**src/rtl/write_back_buffer.sv**
```systemverilog
// write_back_buffer
// Posted-write FIFO between the cache controller and the RAM. Dirty-line
// write-backs are queued and retired to RAM in the background; miss reads are
// served from the youngest matching buffered entry, otherwise from RAM.
//
// Ports:
//   clock, resetn          clock, asynchronous active-low reset
//   wr_valid/wr_addr/
//   wr_data/wr_ready       write-back push from the cache
//   rd_req/rd_addr/
//   rd_ready               miss read request from the cache
//   rd_valid/rd_data       one-cycle read-return pulse and its data
//   ram_addr/ram_data/
//   ram_wren/ram_q         RAM port (ram_q valid one clock after address)
//   count, state           occupancy and FSM code for the debug displays
//
// Handshakes: a write is taken at a clock edge where wr_valid & wr_ready
// (wr_ready = not full, in every state); the cache holds wr_valid and its
// payload until then. A read is taken at an edge where rd_req & rd_ready
// (rd_ready = FSM idle); the answer arrives as a single-cycle rd_valid pulse.
//
// Build option: define WBB_COALESCE_EN to merge a push into an existing entry
// with the same address instead of allocating a new one.
module write_back_buffer #(
    parameter int ADDR_W = 5,
    parameter int DATA_W = 8,
    parameter int DEPTH  = 4
) (
    input  logic                   clock,
    input  logic                   resetn,
    input  logic                   wr_valid,
    input  logic [ADDR_W-1:0]      wr_addr,
    input  logic [DATA_W-1:0]      wr_data,
    output logic                   wr_ready,
    input  logic                   rd_req,
    input  logic [ADDR_W-1:0]      rd_addr,
    output logic                   rd_ready,
    output logic                   rd_valid,
    output logic [DATA_W-1:0]      rd_data,
    output logic [ADDR_W-1:0]      ram_addr,
    output logic [DATA_W-1:0]      ram_data,
    output logic                   ram_wren,
    input  logic [DATA_W-1:0]      ram_q,
    output logic [$clog2(DEPTH):0] count,
    output logic [1:0]             state
);

    localparam int PTR_W = $clog2(DEPTH);
    localparam int CNT_W = PTR_W + 1;

    typedef enum logic [1:0] {
        IDLE  = 2'd0,
        DRAIN = 2'd1,
        READ  = 2'd2,
        RWAIT = 2'd3
    } state_t;

    state_t            fsm_q;
    logic [ADDR_W-1:0] ent_addr [DEPTH];
    logic [DATA_W-1:0] ent_data [DEPTH];
    logic [DEPTH-1:0]  ent_vld;
    logic [PTR_W-1:0]  head;
    logic [PTR_W-1:0]  tail;
    logic [CNT_W-1:0]  count_q;
    logic [CNT_W-1:0]  count_next;
    logic [ADDR_W-1:0] rd_addr_q;

    logic              pop;
    logic              push;
    logic              alloc;
    logic              fwd_hit;
    logic [DATA_W-1:0] fwd_data;

    assign wr_ready = (count_q != CNT_W'(DEPTH));
    assign rd_ready = (fsm_q == IDLE);
    assign pop      = (fsm_q == DRAIN);
    assign push     = wr_valid && wr_ready;
    assign count    = count_q;
    assign state    = fsm_q;

    // Forwarding search walks oldest to youngest so the last hit is the
    // youngest entry. It looks at the registered entries only, so a write
    // pushed on the same edge as the read is not visible to it.
    always_comb begin
        fwd_hit  = 1'b0;
        fwd_data = '0;
        for (int i = 0; i < DEPTH; i++) begin
            if (ent_vld[head + PTR_W'(i)] && (ent_addr[head + PTR_W'(i)] == rd_addr)) begin
                fwd_hit  = 1'b1;
                fwd_data = ent_data[head + PTR_W'(i)];
            end
        end
    end

`ifdef WBB_COALESCE_EN
    logic             co_hit;
    logic [PTR_W-1:0] co_idx;

    // The head leaving on this edge cannot absorb the write: its old data is
    // what goes to RAM now, so the new data needs its own entry.
    always_comb begin
        co_hit = 1'b0;
        co_idx = '0;
        for (int i = 0; i < DEPTH; i++) begin
            if (ent_vld[i] && (ent_addr[i] == wr_addr) && !(pop && (PTR_W'(i) == head))) begin
                co_hit = 1'b1;
                co_idx = PTR_W'(i);
            end
        end
    end

    assign alloc = push && !co_hit;
`else
    assign alloc = push;
`endif

    always_comb begin
        count_next = count_q;
        if (alloc && !pop) begin
            count_next = count_q + CNT_W'(1);
        end else if (pop && !alloc) begin
            count_next = count_q - CNT_W'(1);
        end
    end

    // Entry storage and pointers.
    always_ff @(posedge clock or negedge resetn) begin
        if (!resetn) begin
            for (int i = 0; i < DEPTH; i++) begin
                ent_addr[i] <= '0;
                ent_data[i] <= '0;
            end
            ent_vld <= '0;
            head    <= '0;
            tail    <= '0;
            count_q <= '0;
        end else begin
            if (pop) begin
                ent_vld[head] <= 1'b0;
                head          <= head + PTR_W'(1);
            end
            if (alloc) begin
                ent_addr[tail] <= wr_addr;
                ent_data[tail] <= wr_data;
                ent_vld[tail]  <= 1'b1;
                tail           <= tail + PTR_W'(1);
            end
`ifdef WBB_COALESCE_EN
            else if (push) begin
                ent_data[co_idx] <= wr_data;
            end
`endif
            count_q <= count_next;
        end
    end

    // Control FSM. A read in IDLE takes priority over starting a drain, and
    // a pending rd_req ends a drain burst so the read gets in next.
    always_ff @(posedge clock or negedge resetn) begin
        if (!resetn) begin
            fsm_q     <= IDLE;
            rd_addr_q <= '0;
            rd_valid  <= 1'b0;
            rd_data   <= '0;
        end else begin
            rd_valid <= 1'b0;
            case (fsm_q)
                IDLE: begin
                    if (rd_req) begin
                        if (fwd_hit) begin
                            rd_valid <= 1'b1;
                            rd_data  <= fwd_data;
                        end else begin
                            rd_addr_q <= rd_addr;
                            fsm_q     <= READ;
                        end
                    end else if (count_q != '0) begin
                        fsm_q <= DRAIN;
                    end
                end
                DRAIN: begin
                    fsm_q <= ((count_next != '0) && !rd_req) ? DRAIN : IDLE;
                end
                READ: begin
                    fsm_q <= RWAIT;
                end
                RWAIT: begin
                    rd_data  <= ram_q;
                    rd_valid <= 1'b1;
                    fsm_q    <= IDLE;
                end
                default: begin
                    fsm_q <= IDLE;
                end
            endcase
        end
    end

    // RAM bus decoded from registered state, entries and latched address.
    always_comb begin
        ram_addr = '0;
        ram_data = '0;
        ram_wren = 1'b0;
        case (fsm_q)
            DRAIN: begin
                ram_addr = ent_addr[head];
                ram_data = ent_data[head];
                ram_wren = 1'b1;
            end
            READ: begin
                ram_addr = rd_addr_q;
            end
            default: begin
            end
        endcase
    end

endmodule

```
**config.mk**
```make
export PLATFORM = asap7
export DESIGN_NAME = write_back_buffer
export DESIGN_NICKNAME = d
export VERILOG_FILES = /design/src/rtl/write_back_buffer.sv
export SDC_FILE = /design/constraint.sdc
export NUM_CORES = 1
export LEC_CHECK = 0
export BUFFER_PORTS_ARGS = -buffer_cell BUFx2_ASAP7_75t_R
export CAP_MARGIN = 20
export CORE_ASPECT_RATIO = 0.75
export CORE_MARGIN = 2.5
export CORE_UTILIZATION = 55
export CORNER = TC
export CTS_BUF_LIST = BUFx4_ASAP7_75t_R BUFx8_ASAP7_75t_R BUFx16f_ASAP7_75t_R
export DETAILED_ROUTE_END_ITERATION = 6
export GPL_ROUTABILITY_DRIVEN = 1
export PLACE_DENSITY = 0.83
export SETUP_SLACK_MARGIN = 50.0
export SLEW_MARGIN = 20
export SYNTH_ARGS = -nofsm -noshare
export SYNTH_HDL_FRONTEND = slang
export SYNTH_SLANG_ARGS = --single-unit
```
**constraint.sdc**
```tcl
# times in ps, capacitances in fF
create_clock -name clock -period 500 [get_ports clock]
set_input_delay 100 -clock clock [delete_from_list [all_inputs] [get_ports clock]]
set_output_delay 100 -clock clock [all_outputs]
set_load 3 [all_outputs]
```
---- Word-level counts from Yosys, hierarchy flattened ----
Cells that the tools add are included.
storage, ports and cells
  bits in registers ....................... 79
  bits of input ports ..................... 30
  output and inout bits ................... 30
  word-level logic and storage cells ...... 145
operators by class
  add/subtract/negate cells ............... 6
  $lt $le $gt $ge ......................... 13
  equality and inequality tests ........... 12
  multiplexer cells ....................... 68
  bitwise operators ....................... 9
  reductions and logical operators ........ 21
operators by type and width
  cell                                                                  number
  8-bit 2-to-1 mux                                                      16
  8-bit binary-select mux with 2-bit select                             4
  5-bit 2-to-1 mux                                                      9
  5-bit binary-select mux with 2-bit select                             4
  32-bit bitwise mux                                                    1
  20-bit bitwise mux                                                    1
  5-bit == test                                                         4
  8-bit demux with 2-bit select                                         1
  8-bit one-hot mux with 2 select lines                                 1
  3-bit >= comparator, second input constant                            5
  2-bit by 3-bit < comparator with 1-bit output, second input constant  5
  2-bit inverter with 3-bit output                                      5
  1-bit 2-to-1 mux                                                      14
  1-bit logical AND                                                     11
  5-bit demux with 2-bit select                                         1
  5-bit one-hot mux with 2 select lines                                 1
  1-bit binary-select mux with 2-bit select                             4
  4-bit 2-to-1 mux                                                      2
  2-bit one-hot mux with 4 select lines                                 1
  2-bit 2-to-1 mux                                                      3
  3-bit 2-to-1 mux                                                      2
  3-bit inequality test, second input constant                          2
  3-bit AND reduction                                                   2
  3-bit nonzero test                                                    2
  other kinds (21)                                                      28

---- Logic depth before layout (Yosys ltp) ----
Gate-level depths: netlist (run 1).
  depth after elaboration ................. 13
  mapped depth ............................ 12
  mapped depth without buffers ............ 9

---- Worst setup path after synthesis (run 1) ----
Ideal clock, no wire load.
  kind .................................... reg-to-output
  start ................................... register head[0]
  end ..................................... output port ram_addr[1]
  data arrival time ....................... 358.3 ps
  data required time ...................... 400.0 ps
  path slack .............................. 41.7 ps
  stages on the path, launching flop included .. 11
  buffers on the path ..................... 7
  path through ............................ DFFASRHQNx1 BUFx6f BUFx3 BUFx2 BUFx2 BUFx2 BUFx2 BUFx2 AND2x2 AO21x1 OAI22x1
on the way
  cells in the longest elaborated chain, start to end .. 5
RTL lines
  element                                                 RTL line  RTL
  from (decl)                                             62        logic [PTR_W-1:0] head;
  from (signal assigned)                                  140       head <= head + PTR_W'(1);
  2-bit inverter with 3-bit output (implied by the code)  206       ram_addr = ent_addr[head];
  5-bit binary-select mux with 2-bit select               206
  5-bit 2-to-1 mux (implied by the code) (2 in series)    206
  5-bit one-hot mux with 2 select lines                   204       case (fsm_q)
  to (decl)                                               40        output logic [ADDR_W-1:0] ram_addr,
Every way passes these cells. The select of a mux whose other input is x is not followed.

---- Worst setup path after layout (run 1) ----
  start ................................... register head[1]
  end ..................................... output port ram_data[7]
on the way
  cells in the longest elaborated chain, start to end .. 5
RTL lines
  element                                                 RTL line  RTL
  2-bit inverter with 3-bit output (implied by the code)  207       ram_data = ent_data[head];
  8-bit binary-select mux with 2-bit select               207
  8-bit 2-to-1 mux (implied by the code) (2 in series)    207
  8-bit 2-to-1 mux                                        204
  to (decl)                                               41        output logic [DATA_W-1:0] ram_data,
Every way passes these cells. The select of a mux whose other input is x is not followed.

==> out/qor.log, run 1 <==
[worst_setup_path] worst reg2reg setup slack 61 ps
[timing] Final Max Slew Viols 0
[placement] number of I/O port buffers 59
[timing] Sum Neg Setup Slack 0 ps
[clocking] number of buffers inserted during clock tree synthesis 9
[clocking] CTS sink count 79
[detailed_routing] DRC viols 0
[synthesis] proportion of synthesized flip-flops having asynchronous set or reset 100%
[placement] final RePlAce weighted congestion 0.591
[global_route] vias in the first global route 5470
[timing] Post-Route Hold Slack 42.8 ps
[clocking] maximum buffer depth of the clock tree 2
[power_and_ir_drop] sequential share of power 24.9%
[floorplan] area of the placeable core 152 um2
[detailed_routing] drt total wl 1920 um
[detailed_routing] WL/cell 2.18 um
[floorplan] height of the chip 15.9 um
[layout] fill cell instance count of the final layout 745
[timing] post-layout min period 445 ps
[layout] fraction of layout cells with a size suffix above 1 31.9%
[global_route] global-route wire length before repair 2930 um
[synthesis] mapped cell area 87.3 um2
[worst_setup_path] Req. time, crit path 400 ps
[power_and_ir_drop] cell internal power dissipation 950 uW
[timing] endpoints failing hold 0
[detailed_routing] Via-to-Cell Ratio 7.57
[status] status complete, no violations
[worst_setup_path] count of buffering cells on the critical path with inverters included 4
[synthesis] warning count from the yosys run 1
[synthesis] portion of the post-synthesis area used by sequential elements 34.3%
[layout] post-route cell area 97.7 um2
[floorplan] area enclosed by the die boundary 311 um2
[detailed_routing] Detailed Routing Iterations Pass 1 4
[power_and_ir_drop] portion of total power attributed to combinational logic 68.3%
[worst_setup_path] Setup CP Type reg -> out
[global_route] global-route track usage on M3 11.4%
[placement] post-detailed-placement half-perimeter wirelength 1450 um
[placement] placed insts 852
[timing] highest attainable clock frequency 2.25 GHz
[detailed_routing] Initial DRC Count 196
[clocking] clock-pin slew on the worst setup and hold paths 26 ps
[synthesis] post-synthesis cell count 675
[power_and_ir_drop] Total Power Consumption 1.71 mW
[worst_setup_path] kind of cell with the highest combined delay on the critical path buffers and inverters
[floorplan] Starting Density 57.3%
[global_route] overall track demand over capacity in global routing 7.21%
[global_route] Overflow after GRT 0
[worst_setup_path] cell breakdown of the critical path BUFx6f > BUFx10 > BUFx12f > AND2x4 > AOI21x1 > AO21x1 > AND2x2 > BUFx2
[clocking] root buffer cell BUFx4_ASAP7_75t_R
[worst_setup_path] Max stage delay on crit path 65 ps
[synthesis] flip-flop and latch count after synthesis 79
[timing] final setup violating endpoints 0
[layout] fin cells 877
[synthesis] most frequently used flop master after synthesis DFFASRHQNx1_ASAP7_75t_R
[clocking] TritonCTS clock tree built
[layout] layout-stage area growth over the synthesis result 11.9%
[power_and_ir_drop] relative contribution of the clock network to total power 6.7%
[timing] clk_skew 4.78 ps
[synthesis] Avg Synthesized Cell Area 0.129 um2
[worst_setup_path] Slowest cell on crit path DFFASRHQNx1_ASAP7_75t_R
[floorplan] row count 39
[power_and_ir_drop] static leakage power 65.5 nW
[clocking] H-tree lvl count 3
[global_route] M2 Usage GRT 19.8%
[worst_setup_path] CP Launch Type flop
[synthesis] number of unique standard cell types used by synthesis 41
[job] max-capacitance violation count 0
[clocking] hold bufs inserted after CTS 0
[timing] Slew @ Worst Pin 212 ps
[worst_setup_path] top fanout value on the critical path 52
[timing] Max-Slew Margin vs Limit 33.6%
[power_and_ir_drop] sw frac 44.4%
[worst_setup_path] type of destination of the critical path output pin
[timing] period utilisation layout 89.1%
[floorplan] horizontal die dimension 19.5 um
[min_path] path category of the worst min-delay check in -> async
[placement] instance area at placement 94.1 um2
[detailed_routing] vias after detailed routing 6642
[layout] Final #Nets 824
[timing] RSZ-0062 raised after global routing yes
[worst_setup_path] arrival time of the worst setup path 345 ps
[global_route] pin count of the biggest net entering global routing 80
[power_and_ir_drop] net switching component of the power 760 uW
[global_route] busiest layer in global routing M2
[clocking] insertion delay to the later sink of the worst-skew pair 66 ps
[power_and_ir_drop] power per cell area 17500 nW/um2
[layout] count of inserted antenna diode cells 0
[power_and_ir_drop] Peak VDD IR 0.00609 V
[global_route] Global Route M4 Usage 2.78%
[floorplan] total I/O pin count 60
[detailed_routing] post-detailed-route count of antenna-violating nets 0
## what timing repair did
action,4_1_cts,5_1_grt
endpoints found under the hold margin,0,0
resized for setup,19,8
endpoints found under the setup margin,8,26
cloned,0,3
setup buffers,1,5
## sequential cells by signal, summed over array words and instances, names as in the netlist
name and flops:
state 2, head 2, rd_addr_q 5, count 3
ent_data 32, ent_vld 4, rd_valid 1, ent_addr 20
rd_data 8, tail 2
## layout by cell type (no fill, tap or decap), drive strengths merged, types with 8 or more instances in the layout
cell       instances
OA211             22
DFFASRHQN         79
BUF               91
AO221             15
TIEHI             79
AND2              58
AND3              15
OAI22              8
AO22               8
OR3               11
OR2               10
INV               53
NAND2             49
AOI21             16
NOR2              70
OA21              34
AO21             124
XNOR2             14
## per-layer routing
layer  share of wire (%)  routed length, um
M7                     0                  0
M6                     0                  0
M5                   1.8                 35
M4                    15                280
M3                    40                774
M2                    43                825
## Yosys cell counts, types with 8 or more instances
cell type,instances,area (um2)
NOR2x1_ASAP7_75t_R,70,6.12
OR3x1_ASAP7_75t_R,11,0.962
AO22x1_ASAP7_75t_R,8,1.05
XNOR2x2_ASAP7_75t_R,13,2.08
AND2x2_ASAP7_75t_R,57,4.99
OR2x2_ASAP7_75t_R,10,0.875
OA21x2_ASAP7_75t_R,34,3.47
AOI21x1_ASAP7_75t_R,16,1.87
NAND2x1_ASAP7_75t_R,49,4.29
BUFx2_ASAP7_75t_R,37,2.70
OA211x2_ASAP7_75t_R,22,2.57
AO221x1_ASAP7_75t_R,14,2.04
DFFASRHQNx1_ASAP7_75t_R,79,29.9
AO21x1_ASAP7_75t_R,122,10.7
INVx1_ASAP7_75t_R,47,2.06
OAI22x1_ASAP7_75t_R,8,1.17
AND3x1_ASAP7_75t_R,15,1.31
## power groups by stage
stage	Sequential, mW	Clock, mW	Combinational [mW]
after global routing	0.432	0.123	1.22
after CTS	0.424	0.117	1.14
final	0.427	0.115	1.17
after detailed placement	0.429	0	1.12
after global placement	0.426	0	1.10
after floorplan	0.404	0	1.02
## path summary, 6_finish.rpt
| kind | from | endpoint | depth (start not counted) |
|---|---|---|---|
| min | resetn | rd_addr_q[2]$_DFFE_PN0P_ | 2 |
| min in group clock | ram_q[7] | rd_data[7]$_DFFE_PN0P_ | 2 |
| min reg2reg | ent_vld[1]$_DFF_PN0_ | ent_vld[1]$_DFF_PN0_ | 2 |
| max in group asynchronous | resetn | ent_addr[5]$_DFFE_PN0P_ | 2 |
| max | head[1]$_DFFE_PN0P_ | ram_data[7] | 8 |
| max reg2reg | head[1]$_DFFE_PN0P_ | rd_addr_q[3]$_DFFE_PN0P_ | 12 |
## final cells by class
class                      count  area (um2)  share of cell area [%]
clock buffer                  10        1.09                    1.12
tap                           78        2.27                    2.33
multi-input combinational    496        51.0                    52.2
sequential                    79        29.9                    30.7
tie                           79        3.46                    3.54
timing repair buffer          81        7.03                    7.20
clock inverter                 6       0.729                   0.746
inverter                      48        2.17                    2.22
## cell families (layout without fill, tap and decap cells)
kind of cell / after synthesis / after routing / share of synthesized area (%)
buf+inv: 99 / 145 / 7.42
compound gates: 245 / 245 / 30.2
xor+xnor: 21 / 21 / 3.88
flops: 79 / 79 / 34.3
simple gates: 230 / 230 / 24.2
other cells: 1 / 79 / 0.0501
## stage by stage
stage / setup WS (ps) / util, %
final: 54.7 / 64.1
after global routing: 46.8 / 64.1
after CTS: 49.5 / 63.4
after detailed placement: 60.8 / 61.8
after global placement: 68.0 / 61.8
after floorplan: 50.7 / -
Note: power is estimated with default switching activity, not from simulation.
==> run 2, diff against run 1 <==
Settings changed: CAP_MARGIN 20 to 15, CORE_UTILIZATION 55 to 40, PLACE_DENSITY 0.83 to 0.66.
==> out/qor.log, run 2 (synthesis results as in run 1) <==
[status] status complete, no violations
[worst_setup_path] Setup CP Type reg -> reg
[layout] fill cell instance count of the final layout 1162 [+56%]
[worst_setup_path] Req. time, crit path 550 ps [+150 ps]
[detailed_routing] post-detailed-route count of antenna-violating nets 0 [unchanged]
[worst_setup_path] CP Launch Type flop
[detailed_routing] Via-to-Cell Ratio 7.26 [-4.2%]
[detailed_routing] Detailed Routing Iterations Pass 1 4 [unchanged]
[layout] Final #Nets 817 [-0.85%]
[timing] Final Max Slew Viols 0 [unchanged]
[placement] final RePlAce weighted congestion 0.562 [-5.0%]
[detailed_routing] DRC viols 0 [unchanged]
[clocking] clock-pin slew on the worst setup and hold paths 29 ps [+3 ps]
[floorplan] Starting Density 41.3% [-16 points]
[detailed_routing] Initial DRC Count 162 [-17%]
[floorplan] total I/O pin count 60 [unchanged]
[clocking] TritonCTS clock tree built
[global_route] overall track demand over capacity in global routing 6.03% [-1.2 points]
[floorplan] height of the chip 17.8 um [+12%]
[floorplan] row count 46 [+18%]
[global_route] vias in the first global route 5337 [-2.4%]
[clocking] root buffer cell BUFx4_ASAP7_75t_R
[min_path] path category of the worst min-delay check in -> async
[timing] period utilisation layout 90.7% [+1.6 points]
[job] max-capacitance violation count 0 [unchanged]
[worst_setup_path] type of destination of the critical path flop
[timing] final setup violating endpoints 0 [unchanged]
[layout] layout-stage area growth over the synthesis result 11.6%
[layout] count of inserted antenna diode cells 0 [unchanged]
[timing] Post-Route Hold Slack 38.9 ps [-3.88 ps]
[worst_setup_path] arrival time of the worst setup path 503 ps [+158 ps]
[timing] clk_skew 4.93 ps [+0.145 ps]
[worst_setup_path] top fanout value on the critical path 82 [+58%]
[floorplan] horizontal die dimension 22.1 um [+13%]
[detailed_routing] WL/cell 2.24 um [+2.4%]
[power_and_ir_drop] Peak VDD IR 0.00447 V [-27%]
[detailed_routing] vias after detailed routing 6416 [-3.4%]
[clocking] hold bufs inserted after CTS 0 [unchanged]
[clocking] number of buffers inserted during clock tree synthesis 9 [unchanged]
[power_and_ir_drop] power per cell area 17300 nW/um2 [-1.0%]
[layout] register with the most flip-flops ent_data
[detailed_routing] drt total wl 1980 um [+3.2%]
[timing] highest attainable clock frequency 2.21 GHz [-1.8%]
[placement] number of I/O port buffers 59 [unchanged]
[global_route] pin count of the biggest net entering global routing 83 [+3.8%]
[clocking] H-tree lvl count 3 [unchanged]
[power_and_ir_drop] static leakage power 64.3 nW [-1.7%]
[timing] Sum Neg Setup Slack 0 ps [unchanged]
[layout] fraction of layout cells with a size suffix above 1 31.3% [-0.60 points]
[layout] max FFs per register 32 [unchanged]
[timing] endpoints failing hold 0 [unchanged]
[floorplan] area enclosed by the die boundary 392 um2 [+26%]
[floorplan] area of the placeable core 211 um2 [+39%]
[layout] most common cell after layout, fill and taps aside AO21x1_ASAP7_75t_R
[global_route] Overflow after GRT 0 [unchanged]
[timing] Max-Slew Margin vs Limit 32.4% [-1.2 points]
[clocking] insertion delay to the later sink of the worst-skew pair 67 ps [about the same]
[clocking] maximum buffer depth of the clock tree 2 [unchanged]
[layout] commonest cells after routing, fill and taps aside AO21x1_ASAP7_75t_R (122), DFFASRHQNx1_ASAP7_75t_R (79), TIEHIx1_ASAP7_75t_R (79), NOR2x1_ASAP7_75t_R (69), BUFx2_ASAP7_75t_R (59)
[timing] RSZ-0062 raised after global routing yes
[timing] post-layout min period 453 ps [+8.07 ps]
[layout] leading registers by flop count ent_data (32), ent_addr (20), rd_data (8)
[timing] Slew @ Worst Pin 216 ps [+3.81 ps]
[clocking] CTS sink count 79 [unchanged]
[placement] post-detailed-placement half-perimeter wirelength 1490 um [+2.6%]
[global_route] global-route wire length before repair 3050 um [+4.0%]
run 2: layout make-up:
cell class	instances	area [um2]	area share [%]
Multi-Input combinational cell	496	50.9	52.2
Sequential cell	79	29.9	30.8
Timing Repair Buffer	74	6.12	6.29
Tie cell	79	3.46	3.55
Tap cell	92	2.68	2.76
Inverter	48	2.16	2.22
Clock buffer	10	1.09	1.12
Clock inverter	6	1.05	1.08
run 2: metal layers:
metal | routed length (um) | GRT usage, % | vias to the layer above
M1 | - | - | 2464
M5 | 27 | 1.01 | 0
M4 | 219 | 2.39 | 23
M2 | 992 | 17.7 | 3562
M7 | 0 | 0 | -
M6 | 0 | 0 | 0
M3 | 739 | 8.73 | 367
run 2: through the flow:
step / power, mW / worst slack [ps] / utilization (%) / std cells / area (um2)
global route: 1.76 / 44.0 / 46.1 / 884 / 97.4
global placement: 1.55 / 47.1 / 44.8 / 864 / 94.6
detailed placement: 1.55 / 41.2 / 44.8 / 864 / 94.6
CTS: 1.68 / 43.7 / 45.9 / 881 / 97.0
floorplan: 1.43 / 50.7 / - / 753 / 90.7
finish: 1.69 / 46.6 / 46.1 / 884 / 97.4
run 2: where the power goes:
group / leakage [nW] / internal [mW] / switching, mW / total [mW]
combinational: 48.5 / 0.564 / 0.577 / 1.14
sequential: 13.7 / 0.321 / 0.103 / 0.424
clock: 2.09 / 0.0469 / 0.0762 / 0.123
run 2: final timing paths:
check | from | endpoint | slack (ps) | depth (start not counted)
setup / recovery | head[0]$_DFFE_PN0P_ | rd_addr_q[2]$_DFFE_PN0P_ | 47 | 9
hold / removal | resetn | rd_addr_q[2]$_DFFE_PN0P_ | 39 | 2
setup reg to reg | head[0]$_DFFE_PN0P_ | rd_addr_q[2]$_DFFE_PN0P_ | 47 | 9
hold reg to reg | rd_addr_q[3]$_DFFE_PN0P_ | rd_addr_q[3]$_DFFE_PN0P_ | 72 | 2
max in group asynchronous | resetn | ent_addr[11]$_DFFE_PN0P_ | 382 | 2
min in group clock | wr_data[3] | ent_data[27]$_DFFE_PN0P_ | 55 | 2
run 2: timing repair:
| action | 4_1_cts | 5_1_grt |
|---|---|---|
| cloned | 1 | 1 |
| gates resized for setup | 3 | 4 |
| setup buffers | 0 | 2 |
| endpoints found under the setup margin | 19 | 24 |
run 2: worst max-delay path: stages, from the launching register on:
cell,delay (ps)
DFFASRHQNx1_ASAP7_75t_R,72
BUFx10_ASAP7_75t_R,49
OA211x2_ASAP7_75t_R,63
OR3x1_ASAP7_75t_R,30
AND5x1_ASAP7_75t_R,22
OA211x2_ASAP7_75t_R,38
OR2x2_ASAP7_75t_R,27
OR4x1_ASAP7_75t_R,70
NAND2x1_ASAP7_75t_R,24
OA21x2_ASAP7_75t_R,24
==> run 3, diff against run 2 <==
--- a/config.mk
+++ b/config.mk
@@ -18,3 +18,2 @@
 export SETUP_SLACK_MARGIN = 50.0
-export SLEW_MARGIN = 20
 export SYNTH_ARGS = -nofsm -noshare
--- a/constraint.sdc
+++ b/constraint.sdc
@@ -4,2 +4,2 @@
 set_output_delay 100 -clock clock [all_outputs]
-set_load 3 [all_outputs]
+set_load 5 [all_outputs]
==> out/qor.log, run 3 (synthesis results as in run 1) <==
[detailed_routing] WL/cell 2.18 um [-2.7%]
[timing] Final Max Slew Viols 0 [unchanged]
[layout] Final #Nets 824 [+0.86%]
[global_route] global-route wire length before repair 2980 um [-2.2%]
[worst_setup_path] CP Launch Type flop
[power_and_ir_drop] Total Power Consumption 1.73 mW [+2.3%]
[timing] setup slack of the critical path after layout 55.0 ps [+8.34 ps]
[timing] endpoints failing hold 0 [unchanged]
[timing] Max-Slew Margin vs Limit 57.5% [+25 points]
[status] status complete, no violations
[detailed_routing] vias after detailed routing 6411 [-0.078%]
[job] max-capacitance violation count 0 [unchanged]
[timing] post-layout min period 445 ps [-8.34 ps]
[worst_setup_path] arrival time of the worst setup path 345 ps [-158 ps]
[power_and_ir_drop] power per cell area 17700 nW/um2 [+1.8%]
[power_and_ir_drop] Peak VDD IR 0.00366 V [-18%]
[worst_setup_path] Req. time, crit path 400 ps [-150 ps]
[floorplan] row count 46 [unchanged]
[clocking] number of buffers inserted during clock tree synthesis 9 [unchanged]
[layout] commonest cells after routing, fill and taps aside AO21x1_ASAP7_75t_R (120), DFFASRHQNx1_ASAP7_75t_R (79), TIEHIx1_ASAP7_75t_R (79), NOR2x1_ASAP7_75t_R (69)
[timing] RSZ-0062 raised after global routing no
[floorplan] horizontal die dimension 22.1 um [unchanged]
[min_path] path category of the worst min-delay check in -> async
[layout] fill cell instance count of the final layout 1126 [-3.1%]
[layout] max FFs per register 32 [unchanged]
[worst_setup_path] top fanout value on the critical path 82 [unchanged]
[global_route] Global Route M4 Usage 2.40% [+0.0099 points]
[clocking] H-tree lvl count 3 [unchanged]
[global_route] overall track demand over capacity in global routing 5.87% [-0.16 points]
[detailed_routing] drt total wl 1940 um [-1.9%]
[timing] clk_skew 5.01 ps [+0.0831 ps]
[layout] fraction of layout cells with a size suffix above 1 32.2% [+0.85 points]
[clocking] clock-pin slew on the worst setup and hold paths 27 ps [about the same]
[timing] highest attainable clock frequency 2.25 GHz [+1.9%]
[worst_setup_path] Setup CP Type reg -> out
[detailed_routing] Initial DRC Count 122 [-25%]
[floorplan] Starting Density 41.3% [unchanged]
[floorplan] total I/O pin count 60 [unchanged]
[detailed_routing] DRC viols 0 [unchanged]
[placement] post-detailed-placement half-perimeter wirelength 1500 um [+0.53%]
[global_route] busiest layer in global routing M2
[power_and_ir_drop] static leakage power 65.3 nW [+1.5%]
[clocking] hold bufs inserted after CTS 0 [unchanged]
[layout] most common cell after layout, fill and taps aside AO21x1_ASAP7_75t_R
[floorplan] area of the placeable core 211 um2 [unchanged]
[placement] final RePlAce weighted congestion 0.559 [-0.55%]
[global_route] global-route track usage on M3 8.57% [-0.16 points]
[clocking] insertion delay to the later sink of the worst-skew pair 66 ps [about the same]
[timing] Sum Neg Setup Slack 0 ps [unchanged]
[placement] worst-case setup slack after placement 48.8 ps [+7.66 ps]
[detailed_routing] Via-to-Cell Ratio 7.20 [-0.86%]
[global_route] vias in the first global route 5291 [-0.86%]
[clocking] TritonCTS clock tree built
[layout] leading registers by flop count ent_data (32), ent_addr (20), rd_data (8)
[floorplan] height of the chip 17.8 um [unchanged]
[worst_setup_path] type of destination of the critical path output pin
[layout] count of inserted antenna diode cells 0 [unchanged]
[layout] layout-stage area growth over the synthesis result 12.0%
[global_route] M2 Usage GRT 17.1% [-0.61 points]
[timing] Slew @ Worst Pin 136 ps [-80.0 ps]
[layout] register with the most flip-flops ent_data
[floorplan] area enclosed by the die boundary 392 um2 [unchanged]
[timing] period utilisation layout 89.0% [-1.7 points]
[placement] number of I/O port buffers 59 [unchanged]
[timing] final setup violating endpoints 0 [unchanged]
[clocking] maximum buffer depth of the clock tree 2 [unchanged]
[global_route] pin count of the biggest net entering global routing 83 [unchanged]
[clocking] CTS sink count 79 [unchanged]
[clocking] root buffer cell BUFx4_ASAP7_75t_R
[global_route] Overflow after GRT 0 [unchanged]
[detailed_routing] post-detailed-route count of antenna-violating nets 0 [unchanged]
[detailed_routing] Detailed Routing Iterations Pass 1 4 [unchanged]
==> run 3: changes by cell type in the layout (fill, tap and decap cells not counted), moves of 2 or more <==
cell | before | now
BUFx3_ASAP7_75t_R | 7 | 18
AO21x1_ASAP7_75t_R | 122 | 120
AO21x2_ASAP7_75t_R | 2 | 4
BUFx2_ASAP7_75t_R | 59 | 57
BUFx4f_ASAP7_75t_R | 2 | 0
INVx2_ASAP7_75t_R | 2 | 0
INVx3_ASAP7_75t_R | 0 | 2
==> run 3: path summary, 6_finish.rpt <==
path | from | endpoint | slack (ps) | cells after the start
worst min register to register | ent_vld[1]$_DFF_PN0_ | ent_vld[1]$_DFF_PN0_ | 71 | 2
worst max-delay path | head[0]$_DFFE_PN0P_ | ram_data[0] | 55 | 5
min in group clock | wr_data[2] | ent_data[26]$_DFFE_PN0P_ | 55 | 2
max in group asynchronous | resetn | ent_data[4]$_DFFE_PN0P_ | 348 | 2
worst max register to register | head[0]$_DFFE_PN0P_ | rd_addr_q[0]$_DFFE_PN0P_ | 57 | 9
worst min-delay path | resetn | ent_addr[7]$_DFFE_PN0P_ | 45 | 1
==> run 3: metrics by stage <==
step / instance area (um2) / cells / util, % / hold WS, ps
after floorplan: 90.7 / 753 / - / 67.2
after global placement: 94.8 / 867 / 44.9 / 72.0
after detailed placement: 94.8 / 867 / 44.9 / 72.4
after CTS: 97.1 / 885 / 46.0 / 44.9
after global routing: 97.8 / 891 / 46.3 / 43.6
final: 97.8 / 891 / 46.3 / 45.3
==> run 3: power breakdown <==
| group | leakage [nW] | internal (mW) | switching, mW |
|---|---|---|---|
| combinational | 49.4 | 0.575 | 0.610 |
| clock | 2.13 | 0.0515 | 0.0716 |
| sequential | 13.7 | 0.321 | 0.0973 |
| total | 65.3 | 0.947 | 0.779 |
==> run 3: timing repair <==
action,in CTS,in global routing
gates resized for setup,7,6
setup endpoints to repair,16,16
setup buffers,1,6
pin swaps,0,1
gates cloned,1,0
==> run 3: routing by layer <==
layer | wire (um) | up-vias
M4 | 224 | 26
M2 | 963 | 3519
M3 | 725 | 388
M7 | 0 | -
M6 | 0 | 0
M1 | - | 2478
M5 | 26 | 0
==> run 3: area by class of cell <==
class                      count  area [um2]  area share (%)
clock buffer                  11        1.27            1.30
timing repair buffer          81        6.68            6.83
multi-input combinational    496        50.9            52.1
tap                           92        2.68            2.74
inverter                      48        2.14            2.19
clock inverter                 5       0.685           0.701
tie                           79        3.46            3.53
sequential                    79        29.9            30.6
==> run 3: critical path, stage by stage, from the launching register on <==
cell                     delay [ps]
DFFASRHQNx1_ASAP7_75t_R          68
BUFx10_ASAP7_75t_R               40
OA211x2_ASAP7_75t_R              66
AO21x1_ASAP7_75t_R               28
AND2x2_ASAP7_75t_R               22
BUFx2_ASAP7_75t_R                27
